[config.mk]
export PLATFORM = ihp-sg13g2
export DESIGN_NAME = lights_decoder
export DESIGN_NICKNAME = d
export VERILOG_FILES = /design/src/rtl/lights_decoder.sv
export SDC_FILE = /design/constraint.sdc
export NUM_CORES = 1
export LEC_CHECK = 0
export ABC_CLOCK_PERIOD_IN_PS = 1160
export BUFFER_PORTS_ARGS = -buffer_cell sg13g2_buf_2
export CORE_MARGIN = 30
export CORE_UTILIZATION = 48
export CTS_CLUSTER_DIAMETER = 60
export CTS_CLUSTER_SIZE = 6
export DETAILED_ROUTE_END_ITERATION = 8
export GPL_ROUTABILITY_DRIVEN = 0
export PLACE_DENSITY = 0.77
export SLEW_MARGIN = 20
export SYNTH_ARGS = -nofsm -noshare
export SYNTH_HDL_FRONTEND = slang
export SYNTH_SLANG_ARGS = --single-unit
[constraint.sdc]
create_clock -name clk -period 1.16 [get_ports clk]
set_clock_uncertainty 0.2 [all_clocks]
set_input_delay 0 -clock clk [delete_from_list [all_inputs] [get_ports clk]]
set_output_delay 0 -clock clk [all_outputs]
set_load 0.02 [all_outputs]
[src/rtl/lights_decoder.sv]
// Observer/decoder for the six-lamp tail-light sweep: tracks each half's phase,
// flags illegal patterns/transitions, counts sweeps. Optional: LIGHTS_DECODER_ERRCNT_EN.
module lights_decoder #(
  parameter int CNT_W = 8
) (
  input  logic             clk,
  input  logic             reset,
  input  logic             la,
  input  logic             lb,
  input  logic             lc,
  input  logic             ra,
  input  logic             rb,
  input  logic             rc,
  output logic             left_on,
  output logic             right_on,
  output logic             left_done,
  output logic             right_done,
  output logic             err_l,
  output logic             err_r,
  output logic [CNT_W-1:0] left_sweeps,
  output logic [CNT_W-1:0] right_sweeps
`ifdef LIGHTS_DECODER_ERRCNT_EN
  ,
  output logic [CNT_W-1:0] err_count
`endif
);

  typedef enum logic [1:0] {
    IDLE = 2'd0,
    P1   = 2'd1,
    P2   = 2'd2,
    P3   = 2'd3
  } phase_t;

  typedef struct packed {
    phase_t next;
    logic   err;
    logic   done;
  } verdict_t;

  localparam logic [CNT_W-1:0] CNT_MAX = '1;

  phase_t   q_l, q_r;
  verdict_t v_l, v_r;

  // Judge one half: the IDLE->P1 start is only legal while both halves are idle.
  function automatic verdict_t judge(input phase_t q, input phase_t other, input logic [2:0] p);
    verdict_t v;
    phase_t   pn;
    logic     enc_ok;
    logic     legal;
    enc_ok = 1'b1;
    pn     = IDLE;
    legal  = 1'b0;
    case (p)
      3'b000:  pn = IDLE;
      3'b100:  pn = P1;
      3'b110:  pn = P2;
      3'b111:  pn = P3;
      default: enc_ok = 1'b0;
    endcase
    case (q)
      IDLE:    legal = (pn == IDLE) || ((pn == P1) && (other == IDLE));
      P1:      legal = (pn == P2);
      P2:      legal = (pn == P3);
      P3:      legal = (pn == IDLE);
      default: legal = 1'b0;
    endcase
    v.next = enc_ok ? pn : IDLE;
    v.err  = !(enc_ok && legal);
    v.done = enc_ok && legal && (q == P3) && (pn == IDLE);
    return v;
  endfunction

  function automatic logic [CNT_W-1:0] sat_add(input logic [CNT_W-1:0] a, input logic [1:0] inc);
    logic [CNT_W:0] sum;
    sum = {1'b0, a} + (CNT_W+1)'(inc);
    if (sum > {1'b0, CNT_MAX}) begin
      return CNT_MAX;
    end
    return sum[CNT_W-1:0];
  endfunction

  always_comb begin
    v_l = '0;
    v_r = '0;
    v_l = judge(q_l, q_r, {la, lb, lc});
    v_r = judge(q_r, q_l, {ra, rb, rc});
  end

  always_ff @(posedge clk or negedge reset) begin
    if (!reset) begin
      q_l          <= IDLE;
      q_r          <= IDLE;
      left_done    <= 1'b0;
      right_done   <= 1'b0;
      err_l        <= 1'b0;
      err_r        <= 1'b0;
      left_sweeps  <= '0;
      right_sweeps <= '0;
    end else begin
      q_l          <= v_l.next;
      q_r          <= v_r.next;
      left_done    <= v_l.done;
      right_done   <= v_r.done;
      err_l        <= v_l.err;
      err_r        <= v_r.err;
      left_sweeps  <= sat_add(left_sweeps, {1'b0, v_l.done});
      right_sweeps <= sat_add(right_sweeps, {1'b0, v_r.done});
    end
  end

`ifdef LIGHTS_DECODER_ERRCNT_EN
  always_ff @(posedge clk or negedge reset) begin
    if (!reset) begin
      err_count <= '0;
    end else begin
      err_count <= sat_add(err_count, {1'b0, v_l.err} + {1'b0, v_r.err});
    end
  end
`endif

  assign left_on  = (q_l != IDLE);
  assign right_on = (q_r != IDLE);

endmodule

# Word-level counts from Yosys, hierarchy flattened
# Cells that the tools add are included.
# W data, S select, Z words.
word_totals:
  ff_bits: 24
  out_inout_bits: 22
  word_cells: 66
  in_bits: 8
classes:
  muxes: 14
  n_eq_ne: 18
  n_reduce_logical: 22
  magnitude_cmp: 2
  addsub: 2
ops:
  columns: ["cell", "n"]
  rows:
  - ["$mux W8", 4]
  - ["$add A8 B1 Y9", 2]
  - ["$eq A3 B3 Y1 const B", 6]
  - ["$gt A9 B8 Y1 const B", 2]
  - ["$eq A2 B2 Y1 const B", 8]
  - ["$pmux W2 S3", 2]
  - ["$eq A2 B1 Y1 const B", 4]
  - ["$logic_and A1 B1 Y1", 8]
  - ["$logic_not A2 Y1", 4]
  - ["$pmux W1 S4", 2]
  - ["$reduce_or A4 Y1", 2]
  - ["$logic_not A3 Y1", 2]
  - ["$mux W1", 4]
  - ["$mux W2", 2]
  - ["$reduce_bool A2 Y1", 2]
  - ["$logic_not A1 Y1", 2]
  - ["$logic_or A1 B1 Y1", 2]

# Longest topological paths before layout
# Gate-level depths: netlist of run 1.
depth:
  word_depth: 13
  depth_mapped: 5

# Least setup slack after synthesis of run 1
# Ideal clock, no wire load.
synth_path:
  kind: "register -> register"
  start: "register right_sweeps[1]"
  end: "register right_sweeps[6]"
  required_time_ps: 837
  synth_period_minus_slack_ps: 1255
  path_buffers: 0
  slack_ps: -95
  t_arrival_ps: 933
  stages_incl_launch_ff: 5
  cell_sequence: "dfrbpq_1 -> nand2_1 -> nor4_2 -> and4_1 -> mux2_1"
synth_via:
  elab_chain_cells: 4
synth_rtl:
  columns: ["item", "line", "source"]
  rows:
  - ["start, declared", "21", "output logic [CNT_W-1:0] right_sweeps"]
  - ["start signal, assigned", "109", "right_sweeps <= sat_add(right_sweeps, {1'b0, v_r.done});"]
  - ["$add A8 B1 Y9 *", "77", "sum = {1'b0, a} + (CNT_W+1)'(inc);"]
  - ["$gt A9 B8 Y1", "78", "if (sum > {1'b0, CNT_MAX}) begin"]
  - ["$mux W1", "78", null]
  - ["$mux W8 *", "81", "return sum[CNT_W-1:0];"]
# Mark *: on every way between the ends. The rest lies on a longest branch, timed or not.

# Worst setup path in the final report of run 1
layout_path:
  start: "register right_sweeps[1]"
  end: "register right_sweeps[5]"
# Same word-level chain as after synthesis.

==> reports/results.txt, run 1 <==
Chip Height: 126 um
Commonest cells in the netlist: 24 x dfrbpq_1, 10 x nand2_1, 8 x and2_1, 8 x nor2_1, 7 x a21oi_1
Peak supply drop: 4.98 mV
Total wire length: 4610 um
Crit path DAT: 1.01 ns
Metal4 WL: 49 um
Failing checks: hold timing
Kind of critical path: flop to flop
Hold Crit Endpoint: err_l$_DFF_PN0_
# Taps: 0
Leak: 104 nW
Largest area contributor in the netlist: dfrbpq_1
Netlist cell types: 26
Mapped Avg Cell Area: 17.9 um2
Fraction of layout cells with a size suffix above 1: 26.8%
I/O pin total: 30
Sw Share: 17.2%
Worst slew pin tran: 0.222 ns
Drt wl/cell: 25.2 um
1st-iter DRT viols: 77
Reg2Reg Launch Point: right_sweeps[1]$_DFF_PN0_
Worst R2R Path Depth: 5
Flop-to-flop setup slack: 0.04 ns
Post-Place Setup Slack: 0.0339 ns
Critical Path Sink Type: flop
Status: finished with violations
Hold path startpoint: lc
Most common cell in the netlist: dfrbpq_1
Max-fanout violation count: 0
P&R area growth vs syn: 30.8%
Final Cell Area: 2770 um2
Final worst setup slack: 0.0357 ns
I/O Buffers: 29
Worst hold path type: primary input to flop
Vias: 1060
Sequential area share after synthesis: 55.6%
Synth Register Bits: 24
Skew-Pair Late Insertion Delay: 0.20 ns
Int Pwr: 0.00136 W
Post-CTS Hold Buffers: 10
H-tree depth: 2
Drt drc: 0
Period Utilization, post-route: 96.9%
Number of max-cap violations: 0
First drt pass iteration count: 4
Number of global-route vias before repair: 978
Clock power share: 17.3%
Shortest period the worst path allows: 1.12 ns
Final #Nets: 190
ANT nets after route: 0
Ys flop type: dfrbpq_1
Sw power: 0.000283 W
DIE WIDTH: 126 um
Hold slack: -0.109 ns
Power per cell area: 594 nW/um2
GRT overflow: 0
Slew margin rel.: 91.1%
Cts bufs inserted: 5
Initial antenna violation count: 0
DP Area: 2450 um2
Gate power share: 11.3%
Vias/cell: 5.79
Worst Path Required: 1.05 ns
Clock slew at reported path FFs: 0.07 ns
CTS tree: built
Mapped Nets: 126
Setup violators final: 0
Clock Tree Buf Depth: 2
Clock Tree Root: buf_2
Core Util, Final: 65.5%
Die area: 16000 um2
First-pass GRT wire length: 6470 um
Hold depth: 3
Startpoint types: flop
Post-synthesis cell count: 118
CP Max Fanout: 5
Synth area leaders: dfrbpq_1 56%, mux2_1 4.3%, and2_1 3.4%
Yosys Warn Count: 1
ANT cells: 0
Placeable Area: 4230 um2
Final HPWL DP: 3200 um
Fin. max-slew vios: 0
Top-area cell type share of the netlist area: 55.6%
Crit Reg-Reg Endpoint: right_sweeps[5]$_DFF_PN0_
Clk sinks: 24
Reg power frac: 71.4%
RSZ-0062 raised after global routing: yes
Synthesized area: 2120 um2
Starting Density: 50.1%
Overall global routing resource usage: 3.70%
Metal3 WL post-DR: 1780 um
Largest net degree at the start of global routing: 9
WL Metal2: 2780 um
Placement Rows: 17
Endpoints failing hold: 5
FMAX: 0.889 GHz
[stage by stage]
step           setup TNS [ns]  power (W)  cells  hold WS [ns]
2_1_floorplan         -0.0109    0.00127    118        -0.133
3_3_place_gp                0    0.00134    156       -0.0300
3_5_place_dp                0    0.00134    156       -0.0200
4_1_cts                     0    0.00164    174        -0.121
5_1_grt              -0.00869    0.00170    183        -0.126
6_report                    0    0.00164    183        -0.109
[cells in the final DEF, fill, tap and decap left out, types with 4 or more instances in the layout]
cell           instances
buf_1                 22
mux2_1                 5
nor3_1                 5
buf_2                 35
nand2_1                8
nor2_1                 8
dfrbpq_2               9
nand3_1                6
or2_1                  6
a21oi_1                7
inv_1                  4
dfrbpq_1              15
and2_1                 7
nand4_1                4
dlygate4sd3_1         10
nand2b_1               6
[routing by layer]
layer	vias up	share of wire, %	track usage (%)
Metal1	561	-	-
Metal2	482	60	9.79
Metal3	17	39	5.50
Metal4	0	1.1	0
Metal5	-	0	0
[cell families (layout without fill, tap and decap cells)]
logic type,after synthesis,after routing,share of synthesized area (%)
buffers and inverters,6,71,1.80
XOR/XNOR,4,4,2.74
multiplexers,5,5,4.29
flip-flops,24,24,55.6
AND/OR/NAND/NOR,64,64,28.3
AO/OA/AOI/OAI,15,15,7.29
[area by class of cell]
cell class | instances | area (um2)
Fill cell | 228 | 1460
Sequential cell | 24 | 1190
Multi-Input combinational cell | 88 | 913
Timing Repair Buffer | 59 | 573
Clock buffer | 8 | 67.1
Inverter | 4 | 21.8
[how the worst max path moves through the flow]
stage	from	end	slack, ns	cells after the start
6_report	right_sweeps[1]$_DFF_PN0_	right_sweeps[5]$_DFF_PN0_	0.04	5
5_1_grt	right_sweeps[1]$_DFF_PN0_	right_sweeps[5]$_DFF_PN0_	-0.009	5
4_1_cts	q_l[0]$_DFF_PN0_	left_sweeps[4]$_DFF_PN0_	0.001	4
3_5_place_dp	q_r[1]$_DFF_PN0_	right_sweeps[5]$_DFF_PN0_	0.03	5
3_3_place_gp	q_r[1]$_DFF_PN0_	right_sweeps[5]$_DFF_PN0_	0.06	5
2_1_floorplan	right_sweeps[0]$_DFF_PN0_	right_sweeps[6]$_DFF_PN0_	-0.01	4
[sequential cells by signal (all words and copies together) (netlist names)]
name          cells
left_sweeps       8
right_sweeps      8
q_l               2
q_r               2
err_l             1
err_r             1
left_done         1
right_done        1
[critical path, stage by stage (launching register included)]
cell	delay, ns
dfrbpq_2	0.22
nand2_2	0.06
nor4_2	0.15
buf_2	0.13
nand3_1	0.10
mux2_1	0.15
[what timing repair did]
action / in CTS / in global routing
hold endpoints to repair: 20 / 5
endpoints found under the setup margin: 0 / 10
gates resized for setup: 0 / 8
setup buffers: 0 / 9
[power groups by stage]
stage | clock network [W] | registers, W | logic, W
after floorplan | 0 | 0.00121 | 0.0000510
after global placement | 0 | 0.00119 | 0.000147
after detailed placement | 0 | 0.00120 | 0.000149
after CTS | 0.000295 | 0.00117 | 0.000173
after global routing | 0.000328 | 0.00117 | 0.000200
final | 0.000285 | 0.00117 | 0.000185
(Power assumes the default switching activity.)
==> run 2: changes to the inputs <==
--- a/config.mk
+++ b/config.mk
@@ -6,7 +6,7 @@
 export NUM_CORES = 1
 export LEC_CHECK = 0
 export ABC_CLOCK_PERIOD_IN_PS = 1160
-export BUFFER_PORTS_ARGS = -buffer_cell sg13g2_buf_2
+export BUFFER_PORTS_ARGS = -buffer_cell sg13g2_buf_4
 export CORE_MARGIN = 30
 export CORE_UTILIZATION = 48
 export CTS_CLUSTER_DIAMETER = 60
==> run 2 against run 1 <==
The run still ends with hold timing unresolved. Hold slack worse by 0.12 ns. Power rose by 1.3%. Clock power increased by 2%. Non-clock buffer count is 5 lower. First-iteration DRC count grew 5.2%. Setup slack improved by 0.0045 ns. Register-to-register slack about the same. Final area increased by 4.1%. Global-route usage barely moved. Combinational power grew 6%. Die area is the same. Via count shrank 2.2%.
==> reports/results.txt, run 2 (synthesized netlist as in run 1, its figures left out) <==
Status: finished with violations
Failing checks: hold timing
Biggest regs: left_sweeps (8), right_sweeps (8)
ANT cells: 0
Cts bufs inserted: 5
Drt wl/cell: 24.3 um
Worst hold path type: primary input to flop
Die area: 16000 um2
Fin. max-slew vios: 0
RSZ-0062 raised after global routing: yes
Peak supply drop: 5.03 mV
Setup violators final: 0
Skew-Pair Late Insertion Delay: 0.21 ns
Vias: 1037
Commonest cells after routing, fill and taps aside: 29 x buf_4, 18 x buf_1, 16 x dfrbpq_1
Slew margin rel.: 91.8%
H-tree depth: 2
Post-CTS Hold Buffers: 9
P&R area growth vs syn: 36.1%
Clk sinks: 24
CP Max Fanout: 5
Core Util, Final: 68.1%
# Taps: 0
1st-iter DRT viols: 81
Leading cell type in the layout, fill and taps excluded: buf_4
Leak: 102 nW
Critical Path Sink Type: flop
Vias/cell: 5.83
Shortest period the worst path allows: 1.12 ns
I/O Buffers: 29
Critical path cell sequence: nand2_2 > nor4_2 > buf_2 > nand3_1 > mux2_1
Dpl cells: 154
Placeable Area: 4230 um2
Hold depth: 2
CTS tree: built
CP max stage delay: 0.21 ns
Clock Tree Buf Depth: 2
Fraction of layout cells with a size suffix above 1: 28.7%
Pwr Total: 0.00167 W
CP Buf/Inv Count: 1
Period Utilization, post-route: 96.5%
Clock Tree Root: buf_2
DIE WIDTH: 126 um
First drt pass iteration count: 4
Slowest CP cell: dfrbpq_2
Hold path startpoint: rc
Number of max-cap violations: 0
Worst R2R Path Depth: 5
Total wire length: 4330 um
Max-fanout violation count: 0
Number of global-route vias before repair: 1035
First-pass GRT wire length: 6520 um
Clock slew at reported path FFs: 0.07 ns
Flop-to-flop setup slack: 0.04 ns
Hold slack: -0.227 ns
Crit path DAT: 1.01 ns
Largest net degree at the start of global routing: 9
GRT overflow: 0
Starting Density: 50.1%
Final HPWL DP: 3220 um
Overall global routing resource usage: 3.75%
Delay-heaviest family, CP: simple AND/OR/NAND/NOR gates
Reg2Reg Launch Point: q_r[0]$_DFF_PN0_
ANT nets after route: 0
Initial antenna violation count: 0
Kind of critical path: flop to flop
Crit Reg-Reg Endpoint: right_sweeps[5]$_DFF_PN0_
Placement Rows: 17
I/O pin total: 30
Fillers: 217
Hold Crit Endpoint: right_done$_DFF_PN0_
Power per cell area: 578 nW/um2
Drt drc: 0
Startpoint types: flop
Finished Layout Cells: 178
Chip Height: 126 um
Worst slew pin tran: 0.206 ns
FMAX: 0.893 GHz
Worst Path Required: 1.05 ns
Final #Nets: 185
Endpoints failing hold: 10
run 2: per-stage QoR:
stage | instance area, um2 | TNS (ns) | setup slack (ns)
6_report | 2880 | 0 | 0.0401
5_1_grt | 2880 | -0.0195 | -0.0187
4_1_cts | 2810 | 0 | 0.00698
3_5_place_dp | 2600 | 0 | 0.0352
3_3_place_gp | 2600 | 0 | 0.0584
2_1_floorplan | 2130 | -0.0109 | -0.0109
run 2: repair_timing:
| action | CTS | global route |
|---|---|---|
| setup endpoints to repair | 0 | 10 |
| endpoints found under the hold margin | 18 | 7 |
| resized for setup | 0 | 10 |
| setup buffers | 0 | 8 |
run 2: worst max path at each step:
stage	to	from	slack, ns	cells after the start
3_5_place_dp	left_sweeps[0]$_DFF_PN0_	left_sweeps[0]$_DFF_PN0_	0.04	5
4_1_cts	left_sweeps[0]$_DFF_PN0_	left_sweeps[0]$_DFF_PN0_	0.007	5
6_report	right_sweeps[5]$_DFF_PN0_	q_r[0]$_DFF_PN0_	0.04	5
3_3_place_gp	left_sweeps[0]$_DFF_PN0_	left_sweeps[0]$_DFF_PN0_	0.06	5
5_1_grt	right_sweeps[5]$_DFF_PN0_	q_r[0]$_DFF_PN0_	-0.02	5
2_1_floorplan	right_sweeps[6]$_DFF_PN0_	right_sweeps[0]$_DFF_PN0_	-0.01	4
run 2: cell type report:
class                      count  area, um2  share of cell area (%)
clock buffer                   8       67.1                    2.33
inverter                       4       21.8                   0.756
multi-input combinational     88        922                    32.0
sequential                    24       1190                    41.3
timing repair buffer          54        679                    23.6
run 2: where the power goes:
part | internal (W) | switching [W]
sequential | 0.00116 | 0.0000221
clock | 0.000115 | 0.000174
combinational | 0.000107 | 0.0000905
total | 0.00138 | 0.000287
run 2: per-layer routing:
metal | track usage (%) | wire [um]
Metal5 | 0 | 0
Metal3 | 5.65 | 1770
Metal4 | 0 | 83
Metal2 | 9.79 | 2470
